**src/rtl/hicore_skidbuf_if.sv**
```systemverilog
// Producer/consumer handshake bundle for hicore_skidbuf: valid/ready/cancel
// on both sides plus the synchronous flush strobe.
interface hicore_skidbuf_if #(
    parameter int DW = 32
);
    logic          i_vld;
    logic          i_rdy;
    logic [DW-1:0] i_dat;
    logic          i_cancel;
    logic          o_vld;
    logic          o_rdy;
    logic [DW-1:0] o_dat;
    logic          o_cancel;
    logic          flush;

    // The buffer side.
    modport slave (
        input  i_vld, i_dat, i_cancel, o_rdy, flush,
        output i_rdy, o_vld, o_dat, o_cancel
    );

    // The surrounding pipeline side (producer and consumer).
    modport master (
        output i_vld, i_dat, i_cancel, o_rdy, flush,
        input  i_rdy, o_vld, o_dat, o_cancel
    );
endinterface

```
**src/rtl/hicore_skidbuf.sv**
```systemverilog
// Two-entry fully registered skid buffer: o_vld/o_dat/o_cancel and i_rdy all come straight from flops.
// Optional macro HICORE_SKIDBUF_CANCEL_DROP_EN: cancelled beats are accepted but dropped, o_cancel tied 0.
module hicore_skidbuf #(
    parameter int DW = 32
) (
    input  logic                clk,
    input  logic                rst,
    hicore_skidbuf_if.slave     bus,
    output logic [1:0]          dbg_state
);
    // Valid/ready contract: a beat moves on a side exactly at an edge where
    // that side's vld and rdy are both 1; the offering side holds vld and
    // payload stable until that edge, and the buffer never lets o_vld depend
    // on i_vld nor i_rdy depend on o_rdy within a cycle.

    typedef enum logic [1:0] {
        EMPTY = 2'b00,
        BUSY  = 2'b01,
        FULL  = 2'b11
    } state_t;

    state_t        state_q;
    state_t        state_d;
    logic [DW-1:0] main_dat;
    logic [DW-1:0] skid_dat;
    logic          in_fire;
    logic          out_fire;
    logic          in_take;
    logic          main_load;
    logic          main_from_skid;
    logic          skid_load;

    // State bits are {skid_vld, main_vld}; the outputs read them directly.
    assign bus.o_vld = state_q[0];
    assign bus.i_rdy = ~state_q[1];
    assign bus.o_dat = main_dat;
    assign dbg_state = state_q;

    assign in_fire  = bus.i_vld & bus.i_rdy;
    assign out_fire = bus.o_vld & bus.o_rdy;

`ifdef HICORE_SKIDBUF_CANCEL_DROP_EN
    assign in_take = in_fire & ~bus.i_cancel;
`else
    assign in_take = in_fire;
`endif

    always_ff @(posedge clk or posedge rst) begin
        if (rst) begin
            state_q <= EMPTY;
        end else begin
            state_q <= state_d;
        end
    end

    always_comb begin
        state_d = state_q;
        case (state_q)
            EMPTY: begin
                if (in_take) state_d = BUSY;
            end
            BUSY: begin
                if (in_take && !out_fire)      state_d = FULL;
                else if (!in_take && out_fire) state_d = EMPTY;
            end
            FULL: begin
                if (out_fire) state_d = BUSY;
            end
            default: state_d = EMPTY;
        endcase
        if (bus.flush) state_d = EMPTY;
    end

    always_comb begin
        main_load      = 1'b0;
        main_from_skid = 1'b0;
        skid_load      = 1'b0;
        case (state_q)
            EMPTY: main_load = in_take;
            BUSY: begin
                main_load = in_take & out_fire;
                skid_load = in_take & ~out_fire;
            end
            FULL:    main_from_skid = out_fire;
            default: ;
        endcase
        // Flushed beats are discarded, so the data flops need not move.
        if (bus.flush) begin
            main_load      = 1'b0;
            main_from_skid = 1'b0;
            skid_load      = 1'b0;
        end
    end

    always_ff @(posedge clk or posedge rst) begin
        if (rst) begin
            main_dat <= '0;
        end else if (main_load) begin
            main_dat <= bus.i_dat;
        end else if (main_from_skid) begin
            main_dat <= skid_dat;
        end
    end

    always_ff @(posedge clk or posedge rst) begin
        if (rst) begin
            skid_dat <= '0;
        end else if (skid_load) begin
            skid_dat <= bus.i_dat;
        end
    end

`ifdef HICORE_SKIDBUF_CANCEL_DROP_EN
    assign bus.o_cancel = 1'b0;
`else
    logic main_cancel;
    logic skid_cancel;

    assign bus.o_cancel = main_cancel;

    always_ff @(posedge clk or posedge rst) begin
        if (rst) begin
            main_cancel <= 1'b0;
        end else if (main_load) begin
            main_cancel <= bus.i_cancel;
        end else if (main_from_skid) begin
            main_cancel <= skid_cancel;
        end
    end

    always_ff @(posedge clk or posedge rst) begin
        if (rst) begin
            skid_cancel <= 1'b0;
        end else if (skid_load) begin
            skid_cancel <= bus.i_cancel;
        end
    end
`endif

endmodule

```
**src/flat_wrapper.sv**
```systemverilog
// flat-port wrapper written by rule: the top's interface ports become plain ports
module hicore_skidbuf_flat 
#(
    parameter int DW = 32
)
  (clk, rst, dbg_state, bus_i_vld, bus_i_dat, bus_i_cancel, bus_o_rdy, bus_flush, bus_i_rdy, bus_o_vld, bus_o_dat, bus_o_cancel);
  hicore_skidbuf_if #(.DW(DW)) bus_i ();
  input  logic clk;
  input  logic rst;
  output logic [1:0] dbg_state;
  input wire logic [$bits(bus_i.i_vld)-1:0] bus_i_vld;
  input wire logic [$bits(bus_i.i_dat)-1:0] bus_i_dat;
  input wire logic [$bits(bus_i.i_cancel)-1:0] bus_i_cancel;
  input wire logic [$bits(bus_i.o_rdy)-1:0] bus_o_rdy;
  input wire logic [$bits(bus_i.flush)-1:0] bus_flush;
  output wire logic [$bits(bus_i.i_rdy)-1:0] bus_i_rdy;
  output wire logic [$bits(bus_i.o_vld)-1:0] bus_o_vld;
  output wire logic [$bits(bus_i.o_dat)-1:0] bus_o_dat;
  output wire logic [$bits(bus_i.o_cancel)-1:0] bus_o_cancel;
  assign bus_i.i_vld = bus_i_vld;
  assign bus_i.i_dat = bus_i_dat;
  assign bus_i.i_cancel = bus_i_cancel;
  assign bus_i.o_rdy = bus_o_rdy;
  assign bus_i.flush = bus_flush;
  assign bus_i_rdy = bus_i.i_rdy;
  assign bus_o_vld = bus_i.o_vld;
  assign bus_o_dat = bus_i.o_dat;
  assign bus_o_cancel = bus_i.o_cancel;
  hicore_skidbuf #(.DW(DW)) u_core (.clk(clk), .rst(rst), .bus(bus_i), .dbg_state(dbg_state));
endmodule
```
**config.mk**
```make
export PLATFORM = ihp-sg13g2
export DESIGN_NAME = hicore_skidbuf_flat
export DESIGN_NICKNAME = d
export VERILOG_FILES = /design/src/rtl/hicore_skidbuf_if.sv /design/src/rtl/hicore_skidbuf.sv /design/src/flat_wrapper.sv
export SDC_FILE = /design/constraint.sdc
export NUM_CORES = 1
export LEC_CHECK = 0
export BUFFER_PORTS_ARGS = -buffer_cell sg13g2_buf_4
export CORE_MARGIN = 20
export CORE_UTILIZATION = 24
export CTS_CLUSTER_SIZE = 6
export DETAILED_ROUTE_END_ITERATION = 7
export GPL_ROUTABILITY_DRIVEN = 0
export PLACE_DENSITY = 0.5
export SYNTH_ARGS = -nofsm -noshare
export SYNTH_HDL_FRONTEND = slang
export SYNTH_SLANG_ARGS = --single-unit
export TNS_END_PERCENT = 5
```
**constraint.sdc**
```tcl
create_clock -name clk -period 1.74 [get_ports clk]
set_input_delay 0.348 -clock clk [delete_from_list [all_inputs] [get_ports clk]]
set_output_delay 0.348 -clock clk [all_outputs]
set_load 0.05 [all_outputs]
```
# [Word level (Yosys, flattened, before mapping)]
# Index checks and enable logic that the tools add are counted.
# Widths: inputs -> output; s select.
[totals] regBits=68 output_inout_bits=37
[classes] eq_ne=5 muxes=16 bitwise=6 n_reduce_logical=7
[op_table] cell="$mux 32" n=2
[op_table] cell="$mux 2" n=5
[op_table] cell="$mux 1" n=7
[op_table] cell="$ne 3x2->1 const B" n=2
[op_table] cell="$pmux 2 s3" n=1
[op_table] cell="$and 1x1->1" n=4
[op_table] cell="$ne 4x2->1 const B" n=1
[op_table] cell="$reduce_and 3->1" n=1
[op_table] cell="$eq 2x1->1 const B" n=1
[op_table] cell="$eq 2x2->1 const B" n=1
[op_table] cell="$logic_and 1x1->1" n=2
[op_table] cell="$logic_not 1->1" n=2
[op_table] cell="$logic_not 2->1" n=1
[op_table] cell="$not 1->1" n=2
[op_table] cell="$pmux 1 s2" n=1
[op_table] cell="$reduce_bool 2->1" n=1

# [Longest topological paths before layout]
# Gate-level depths: netlist of run 1.
[depth] word_depth=8 mapped_depth=5

# [Worst setup path after synthesis of run 1]
# OpenSTA, ideal clock, no wires.
[synth_timing] path_kind="flip-flop to flip-flop" from="reg u_core.state_q[1], in the netlist u_core.dbg_state[1]" to="reg u_core.main_dat[0], in the netlist u_core.bus.o_dat[0]" n_path_buf=1 setup_slack_ns=0.441 arrival_time_ns=1.176 period_less_slack_ns=1.299 setup_time_ns=0.123 stages_incl_launch_ff=6 path_cell_list="dfrbpq_1 -> inv_1 -> nor2_1 -> nor3_2 -> buf_2 -> mux2_1"
[synth_via] elab_chain_cells=6 word_cells_on_any_way=12
[synth_lines] item="start, declared" line="hicore_skidbuf.sv:22" text="state_t state_q;"
[synth_lines] item="start signal, assigned" line="hicore_skidbuf.sv:52" text="state_q <= state_d;"
[synth_lines] item="$not 1->1 (*)" line="hicore_skidbuf.sv:35" text="assign bus.i_rdy = ~state_q[1];"
[synth_lines] item="via bus_i_rdy" line="flat_wrapper.sv:16" text="output wire logic [$bits(bus_i.i_rdy)-1:0] bus_i_rdy;"
[synth_lines] item="$and 1x1->1 (*)" line="hicore_skidbuf.sv:39" text="assign in_fire = bus.i_vld & bus.i_rdy;"
[synth_lines] item="$and 1x1->1" line="hicore_skidbuf.sv:81" text="main_load = in_take & out_fire;"
[synth_lines] item="$pmux 1 s2 (*)" line="hicore_skidbuf.sv:78" text="case (state_q)"
[synth_lines] item="$mux 1 (*)" line="hicore_skidbuf.sv:88" text="if (bus.flush) begin"
[synth_lines] item="$mux 32 / $reduce_bool 2->1 (equally long branches)"
[synth_lines] item="end signal, assigned" line="hicore_skidbuf.sv:99" text="main_dat <= bus.i_dat;"
[synth_lines] item="end signal, assigned" line="hicore_skidbuf.sv:101" text="main_dat <= skid_dat;"
[synth_lines] item="end, declared" line="hicore_skidbuf.sv:24" text="logic [DW-1:0] main_dat;"
# Mark *: on every way through the listed nets, which the timed path passes. The rest lies on a longest branch.
# A chain may end at the register's enable or synchronous reset.

# [Worst setup path after layout of run 1]
[layout_timing] from="reg u_core.state_q[1], in the netlist u_core.dbg_state[1]" to="reg u_core.skid_dat[1]"
[layout_via] elab_chain_cells=5 word_cells_on_any_way=6
[layout_lines] item="$not 1->1" line="hicore_skidbuf.sv:35"
[layout_lines] item="$and 1x1->1" line="hicore_skidbuf.sv:39"
[layout_lines] item="$and 1x1->1" line="hicore_skidbuf.sv:82" text="skid_load = in_take & ~out_fire;"
[layout_lines] item="$mux 1 (*)" line="hicore_skidbuf.sv:78"
[layout_lines] item="$mux 1 (*)" line="hicore_skidbuf.sv:88"
[layout_lines] item="end signal, assigned" line="hicore_skidbuf.sv:109" text="skid_dat <= bus.i_dat;"
[layout_lines] item="end, declared" line="hicore_skidbuf.sv:25" text="logic [DW-1:0] skid_dat;"
# Mark *: on every way between the ends. The rest lies on a longest branch, timed or not.

==> metrics.yaml, run 1 <==
hold_viol_final: 0
criticalPathCategory: "reg2reg"
endpoint_kind: "flop"
syn-num-nets: 230
drive_gt1_frac: 0.344
status: "finished, violations left"
skew_ns: 0.0194
wire_per_inst_um: 32.5
syn_area_um2: 5420
cts_hold_buf: 0
antenna_cells: 0
coreArea_um2: 22100
ant_nets: 0
synth_top_area_share: 0.615
fp.dieW_um: 190
postCtsSetupRepairBufs: 0
worst-endpoint-required_ns: 1.90
placed_area_um2: 6650
cts_root_buf: "buf_8"
powerDensity_nw_per_um2: 823
clockPowerShare: 0.320
ys_seq_area_frac: 0.615
hpwl_um: 7950
synth_cells: 192
synth_compound_area_frac: 0.00502
cts_buffers: 17
synth_warnings: 1
min-delay-path-class: "in2reg"
cts_buffer_depth: 2
tightest_slew_ns: 0.332
antenna_found_initial: 0
final_util: 0.338
cts_tree: "built"
synth_comb_area_leader: "multiplexers"
relSlewSlack: 0.867
cp_slowest_cell: "nor3_2"
rsz0062_at_grt: "no"
synth_cell_type_count: 15
drc: 0
grt_first_pass_wirelength_um: 15400
grt_pass1_vias: 2139
cts-htree-levels: 4
internal-power_mw: 4.75
port-buffer-count: 74
start_util: 0.245
viasPerCell: 5.59
die_h_um: 190
num_io_pins: 75
grt_use_total: 0.0399
violations: "max-fanout violations"
power_mw: 6.14
fin_cells: 317
startpoint_type: "flop"
clock-sinks: 68
die-area_um2: 36200
muxShareOfSynthArea: 0.333
place_inst: 288
synth-seq-cells: 68
critical_path.max_stage_delay_ns: 0.30
drtIter0Drc: 33
crit_path_max_fanout: 8
rows: 39
clk_pin_slew_worst_paths_ns: 0.03
grt_max_degree: 17
setup_tns_ns: 0
cp_cell_sequence: "nand2b_2 -> nor3_2 -> buf_2 -> buf_1 -> mux2_1"
period_needed_ns: 1.39
cts_resized: 0
synth_area_per_cell_um2: 28.2
synthSimpleGateAreaFrac: 0.0181
leakagePower_nw: 979
ir_drop_uv: 5250
syn2layout_area_growth_pct: 37.7
first_pass_iters: 3
p_comb_frac: 0.210
fmax_mhz: 721
finalMaxSlewViolations: 0
seqPwrFrac: 0.470
fin_crit_sh: 0.797
synth_xor_area_frac: 0
p_sw_frac: 0.226
finalSetupViolCount: 0
wirelength_um: 10300
yosysTopAreaCell: "dfrbpq_1"
taps: 0
grt_overflow: 0
clk_latency_ns: 0.30
synthTopCellsByArea: "dfrbpq_1, mux2_1, buf_8"
drv_fanout: 1
rrSetupSlack_ns: 0.35
switching_power_mw: 1.39
critPathArrivalTime_ns: 1.55
routed-via-count: 1773
maxCapViolations: 0
design_area_um2: 7460
nets: 345
stage by stage:
stage	hold WS (ns)	setup WS, ns
6_report	0.208	0.353
5_1_grt	0.176	0.185
4_1_cts	0.202	0.288
3_5_place_dp	0.310	0.106
3_3_place_gp	0.308	0.224
2_1_floorplan	0.299	0.441
worst paths after layout:
kind                            cells after the start                    to                 from
worst max-delay path                                5    u_core.skid_dat[1]  u_core.dbg_state[1]
worst min-delay path                                2   u_core.dbg_state[0]            bus_flush
worst max register to register                      5    u_core.skid_dat[1]  u_core.dbg_state[1]
worst min register to register                      1   u_core.skid_dat[21]  u_core.skid_dat[21]
max in group asynchronous                           4   u_core.dbg_state[0]                  rst
min in group asynchronous                           2  u_core.bus.o_dat[11]                  rst
cell usage after synthesis (all sizes together):
master and count:
nor2 2, o21ai 2, mux2 99, nor3 3, a21oi 1, inv 4
nor2b 1, buf 10, dfrbpq 68, nand2 1, nand2b 1
critical path: cells and delay by family, from the launching register on:
family                 cells  cell delay (ns)
flip-flops                 1             0.21
buffers and inverters      2             0.40
AND/OR/NAND/NOR            2             0.45
multiplexers               1             0.21
area by class of cell:
| class | count | area [um2] |
|---|---|---|
| Clock buffer | 17 | 749 |
| Clock inverter | 12 | 65.3 |
| Fill cell | 1388 | 14600 |
| Inverter | 4 | 23.6 |
| Multi-Input combinational cell | 110 | 1930 |
| Sequential cell | 68 | 3330 |
| Timing Repair Buffer | 106 | 1370 |
layer usage:
metal	wire length, um	vias up	global-route usage
Metal1	-	984	-
Metal2	5140	789	0.0873
Metal3	5150	0	0.0735
Metal4	0	0	0
Metal5	0	-	0
logic make-up (layout without fill, tap and decap cells):
logic type             Yosys count  in the layout
AO/OA/AOI/OAI                    3              3
buffers and inverters           14            139
flip-flops                      68             68
multiplexers                    99             99
AND/OR/NAND/NOR                  8              8
state kept, by name, summed over array words and instances, names as in the netlist:
| register | cells |
|---|---|
| u_core.skid_dat | 32 |
| u_core.bus.o_dat | 32 |
| u_core.bus.o_cancel | 1 |
| u_core.dbg_state | 2 |
| u_core.skid_cancel | 1 |
power by group through the flow:
stage	Sequential [mW]	Combinational, mW	Clock (mW)
detailed placement	2.90	1.32	0
CTS	2.90	1.32	2.01
finish	2.89	1.29	1.96
floorplan	3.30	0.413	0
global placement	2.90	1.31	0
global route	2.93	1.37	2.09
placed cells by master (no fill, tap or decap):
master / count
inv_2: 1
buf_1: 23
nor2_1: 2
nand2b_2: 1
dfrbpq_1: 68
buf_16: 16
a21oi_1: 1
nor2b_2: 1
mux2_2: 3
buf_4: 74
buf_8: 4
nor3_2: 3
mux2_1: 96
nand2_1: 1
o21ai_1: 2
inv_1: 15
buf_2: 6
No activity file was read; power rests on OpenSTA's default activity.
==> run 2: changes to the inputs <==
--- a/config.mk
+++ b/config.mk
@@ -11,7 +11,7 @@
 export CTS_CLUSTER_SIZE = 6
 export DETAILED_ROUTE_END_ITERATION = 7
 export GPL_ROUTABILITY_DRIVEN = 0
-export PLACE_DENSITY = 0.5
+export PLACE_DENSITY = 0.49
 export SYNTH_ARGS = -nofsm -noshare
 export SYNTH_HDL_FRONTEND = slang
 export SYNTH_SLANG_ARGS = --single-unit
==> constraint.sdc (replaced) <==
create_clock -name clk -period 1.45 [get_ports clk]
set_input_delay 0.29 -clock clk [delete_from_list [all_inputs] [get_ports clk]]
set_output_delay 0.29 -clock clk [all_outputs]
set_load 0.05 [all_outputs]
==> metrics.yaml, run 2 (synthesized netlist as in run 1, its figures left out) <==
setup_tns_ns: 0
cts-htree-levels: 4
wire_per_inst_um: 33.2
drc: 0
design_area_um2: 7450
skew_ns: 0.00763
startpoint_type: "flop"
hold_viol_final: 0
hp-start: "bus_flush"
critPathArrivalTime_ns: 1.33
final_cell_mix: "mux2_1, buf_4, dfrbpq_1"
drtIter0Drc: 58
die-area_um2: 36200
fp.dieW_um: 190
maxCapViolations: 0
hpwl_um: 7960
r2r_start: "u_core.dbg_state[1]"
crit_family: "multiplexers"
min-delay-path-class: "in2reg"
tightest_slew_ns: 0.227
critical_path.max_stage_delay_ns: 0.20
syn2layout_area_growth_pct: 37.5
grt_first_pass_wirelength_um: 15800
clk_latency_ns: 0.29
drv_fanout: 1
routed.top_layer: "Metal4"
reg2reg_depth: 6
crit_path_max_fanout: 8
postCtsSetupRepairBufs: 0
finalMaxSlewViolations: 0
num_io_pins: 75
grt_overflow: 0
first_pass_iters: 3
cts_hold_buf: 0
rrSetupSlack_ns: 0.29
clock-sinks: 68
ir_drop_uv: 6220
endpoint_kind: "flop"
cts_resized: 0
worst-endpoint-required_ns: 1.62
placed_area_um2: 6630
cp.buffers_inverters: 2
antenna_found_initial: 0
violations: "max-fanout violations"
wl_metal3_um: 5180
criticalPathCategory: "reg2reg"
grt_use_total: 0.0414
rsz0062_at_grt: "no"
cts_tree: "built"
grt_max_degree: 17
wirelength_um: 10400
fin_crit_sh: 0.798
cts_root_buf: "buf_8"
clk_pin_slew_worst_paths_ns: 0.03
r2r_end: "u_core.bus.o_dat[31]"
metal4_wirelength_um: 26
relSlewSlack: 0.909
cp_slowest_cell: "dfrbpq_1"
rows: 39
grt_pass1_vias: 2097
finalSetupViolCount: 0
taps: 0
period_needed_ns: 1.16
cts_buffer_depth: 2
powerDensity_nw_per_um2: 989
cp_cell_sequence: "nand2b_2 -> nor3_2 -> buf_8 -> buf_2 -> mux2_2 -> mux2_1"
coreArea_um2: 22100
ant_nets: 0
drt-metal2-wl_um: 5180
power_mw: 7.37
hold_end: "u_core.dbg_state[0]"
layout_commonest_cell: "mux2_1"
port-buffer-count: 74
drive_gt1_frac: 0.374
fmax_mhz: 865
nets: 341
die_h_um: 190
antenna_cells: 0
routed-via-count: 1770
final_util: 0.337
status: "finished, violations left"
cts_buffers: 17
start_util: 0.245
leakagePower_nw: 980
viasPerCell: 5.65
hold_depth: 2
run 2: changes by cell type in the layout (fill, tap and decap cells not counted):
cell,previous run,this run
buf_1,23,11
buf_2,6,14
run 2: metrics by stage:
step           hold slack (ns)  cells  setup slack [ns]
5_1_grt                  0.134    313             0.229
3_5_place_dp             0.309    284             0.195
4_1_cts                  0.131    313             0.266
6_report                 0.147    313             0.293
2_1_floorplan            0.299    192             0.151
3_3_place_gp             0.308    284             0.186
run 2: worst max-delay path by stage:
stage                             start                   end  slack (ns)  cells past startpoint
finish              u_core.dbg_state[1]  u_core.bus.o_dat[31]        0.29                      6
global route        u_core.dbg_state[1]   u_core.bus.o_cancel        0.23                      6
detailed placement            bus_i_vld   u_core.bus.o_cancel        0.19                      7
global placement              bus_i_vld   u_core.bus.o_cancel        0.19                      7
floorplan           u_core.dbg_state[1]   u_core.bus.o_dat[0]        0.15                      5
CTS                 u_core.dbg_state[1]  u_core.bus.o_dat[31]        0.27                      6
run 2: routing by layer:
layer | up-vias | global-route usage
Metal4 | 0 | 0
Metal3 | 3 | 0.0759
Metal2 | 787 | 0.0912
Metal1 | 980 | -
Metal5 | - | 0
run 2: cell type report:
type                       instances  area (um2)
timing repair buffer             102        1350
fill                            1378       14600
sequential                        68        3330
clock inverter                    12        65.3
multi-input combinational        110        1930
clock buffer                      17         749
inverter                           4        23.6
run 2: power by group:
part	switching, mW	total [mW]	internal [mW]
clock	0.683	2.36	1.67
combinational	0.796	1.55	0.756
sequential	0.189	3.46	3.27
==> run 3: changes to the inputs <==
--- a/config.mk
+++ b/config.mk
@@ -11,7 +11,7 @@
 export CTS_CLUSTER_SIZE = 6
 export DETAILED_ROUTE_END_ITERATION = 7
 export GPL_ROUTABILITY_DRIVEN = 0
-export PLACE_DENSITY = 0.49
+export PLACE_DENSITY = 0.5
 export SYNTH_ARGS = -nofsm -noshare
 export SYNTH_HDL_FRONTEND = slang
 export SYNTH_SLANG_ARGS = --single-unit
==> constraint.sdc (replaced) <==
create_clock -name clk -period 1 [get_ports clk]
set_input_delay 0.2 -clock clk [delete_from_list [all_inputs] [get_ports clk]]
set_output_delay 0.2 -clock clk [all_outputs]
set_load 0.05 [all_outputs]
==> metrics.yaml, run 3 (synthesized netlist as in run 1, its figures left out) <==
status: "finished, violations left"
violations: "max-fanout violations, negative setup slack"
cts_tree: "built"
hold_depth: 2
finalSetupViolCount: 63
ir_drop_uv: 6410
final_cell_mix: "mux2_1, buf_4, dfrbpq_1"
rows: 39
criticalPathCategory: "reg2reg"
rsz0062_at_grt: "yes"
viasPerCell: 5.49
drive_gt1_frac: 0.398
endpoint_kind: "flop"
critPathArrivalTime_ns: 1.24
cp_cell_sequence: "buf_8 -> o21ai_1 -> buf_2 -> nor3_2 -> buf_2 -> buf_8 -> mux2_1"
critical_path.max_stage_delay_ns: 0.19
grt_pass1_vias: 2238
setup_slack_ns: -0.0708
clock-sinks: 68
coreArea_um2: 22100
cts_root_buf: "buf_8"
start_util: 0.245
finalMaxSlewViolations: 0
first_pass_iters: 2
antenna_cells: 0
fp.dieW_um: 190
fillerInstances: 1357
grt_overflow: 0
reg2reg_depth: 7
ant_nets: 0
antenna_found_initial: 0
taps: 0
die_h_um: 190
crit_path_max_fanout: 8
grt_use_total: 0.0412
drtIter0Drc: 50
syn2layout_area_growth_pct: 47.4
cp_slowest_cell: "dfrbpq_2"
powerDensity_nw_per_um2: 1350
cts_buffers: 17
min-delay-path-class: "in2reg"
layout_commonest_cell: "mux2_1"
fmax_mhz: 934
clk_pin_slew_worst_paths_ns: 0.03
drv_fanout: 1
worst-endpoint-required_ns: 1.17
hold_viol_final: 0
period_needed_ns: 1.07
hold_slack_ns: 0.106
drc: 0
num_io_pins: 75
grt_first_pass_wirelength_um: 16200
cts_buffer_depth: 2
clk_latency_ns: 0.29
routed-via-count: 1888
tightest_slew_ns: 0.228
die-area_um2: 36200
grt_max_degree: 17
fin_crit_sh: 1.07
leakagePower_nw: 959
dp_slack_ns: -0.0970
nets: 372
relSlewSlack: 0.909
maxCapViolations: 0
wire_per_inst_um: 30.8
skew_ns: 0.00575
cts_hold_buf: 0
port-buffer-count: 74
wirelength_um: 10600
startpoint_type: "flop"
hpwl_um: 8020
cts-htree-levels: 4
## run 3: power breakdown
part,internal (mW),total [mW],switching (mW)
logic,1.16,2.33,1.17
clock network,2.42,3.43,1.00
registers,4.74,5.01,0.271
total,8.33,10.8,2.44
## run 3: worst paths after layout
kind | slack [ns] | from | end
max reg2reg | -0.07 | u_core.dbg_state[1] | u_core.bus.o_dat[3]
max | -0.07 | u_core.dbg_state[1] | u_core.bus.o_dat[3]
min reg2reg | 0.32 | u_core.skid_dat[31] | u_core.skid_dat[31]
min in group asynchronous | 0.27 | rst | u_core.skid_dat[10]
min | 0.11 | bus_i_dat[24] | u_core.skid_dat[24]
max in group asynchronous | 0.52 | rst | u_core.bus.o_cancel
## run 3: worst max-delay path, delay by kind of cell, from the launching register on
family / cells / cell delay [ns]
compound gates: 1 / 0.06
simple gates: 1 / 0.14
mux: 1 / 0.16
flops: 1 / 0.19
buf+inv: 4 / 0.40
## run 3: area by class of cell
type	instances	area, um2	area share
flip-flops and latches	68	3330	0.418
multi-input cells	110	1930	0.242
repair buffers	133	1880	0.236
clock buffers	17	749	0.0938
clock inverters	12	65.3	0.00818
inverters	4	23.6	0.00295
## run 3: stage by stage
stage	power [mW]	util	instance area, um2	setup TNS [ns]	std cells
floorplan	6.46	-	5420	-13.78	192
global placement	7.37	0.311	6880	-4.15	300
detailed placement	7.39	0.311	6880	-4.63	300
CTS	10.9	0.358	7890	-2.30	342
global route	11.2	0.362	7990	-5.52	344
finish	10.8	0.362	7990	-2.28	344
## run 3: routing by layer
metal | GRT usage | routed length (um) | up-vias
Metal5 | 0 | 0 | -
Metal2 | 0.0954 | 5560 | 851
Metal3 | 0.0718 | 5030 | 2
Metal4 | 0 | 6 | 0
Metal1 | - | - | 1035
## run 3: timing repair
action                                  4_1_cts  5_1_grt
endpoints found under the setup margin       59       63
setup buffers                                13        2
pin swaps                                     3        2
resized for setup                            14       10
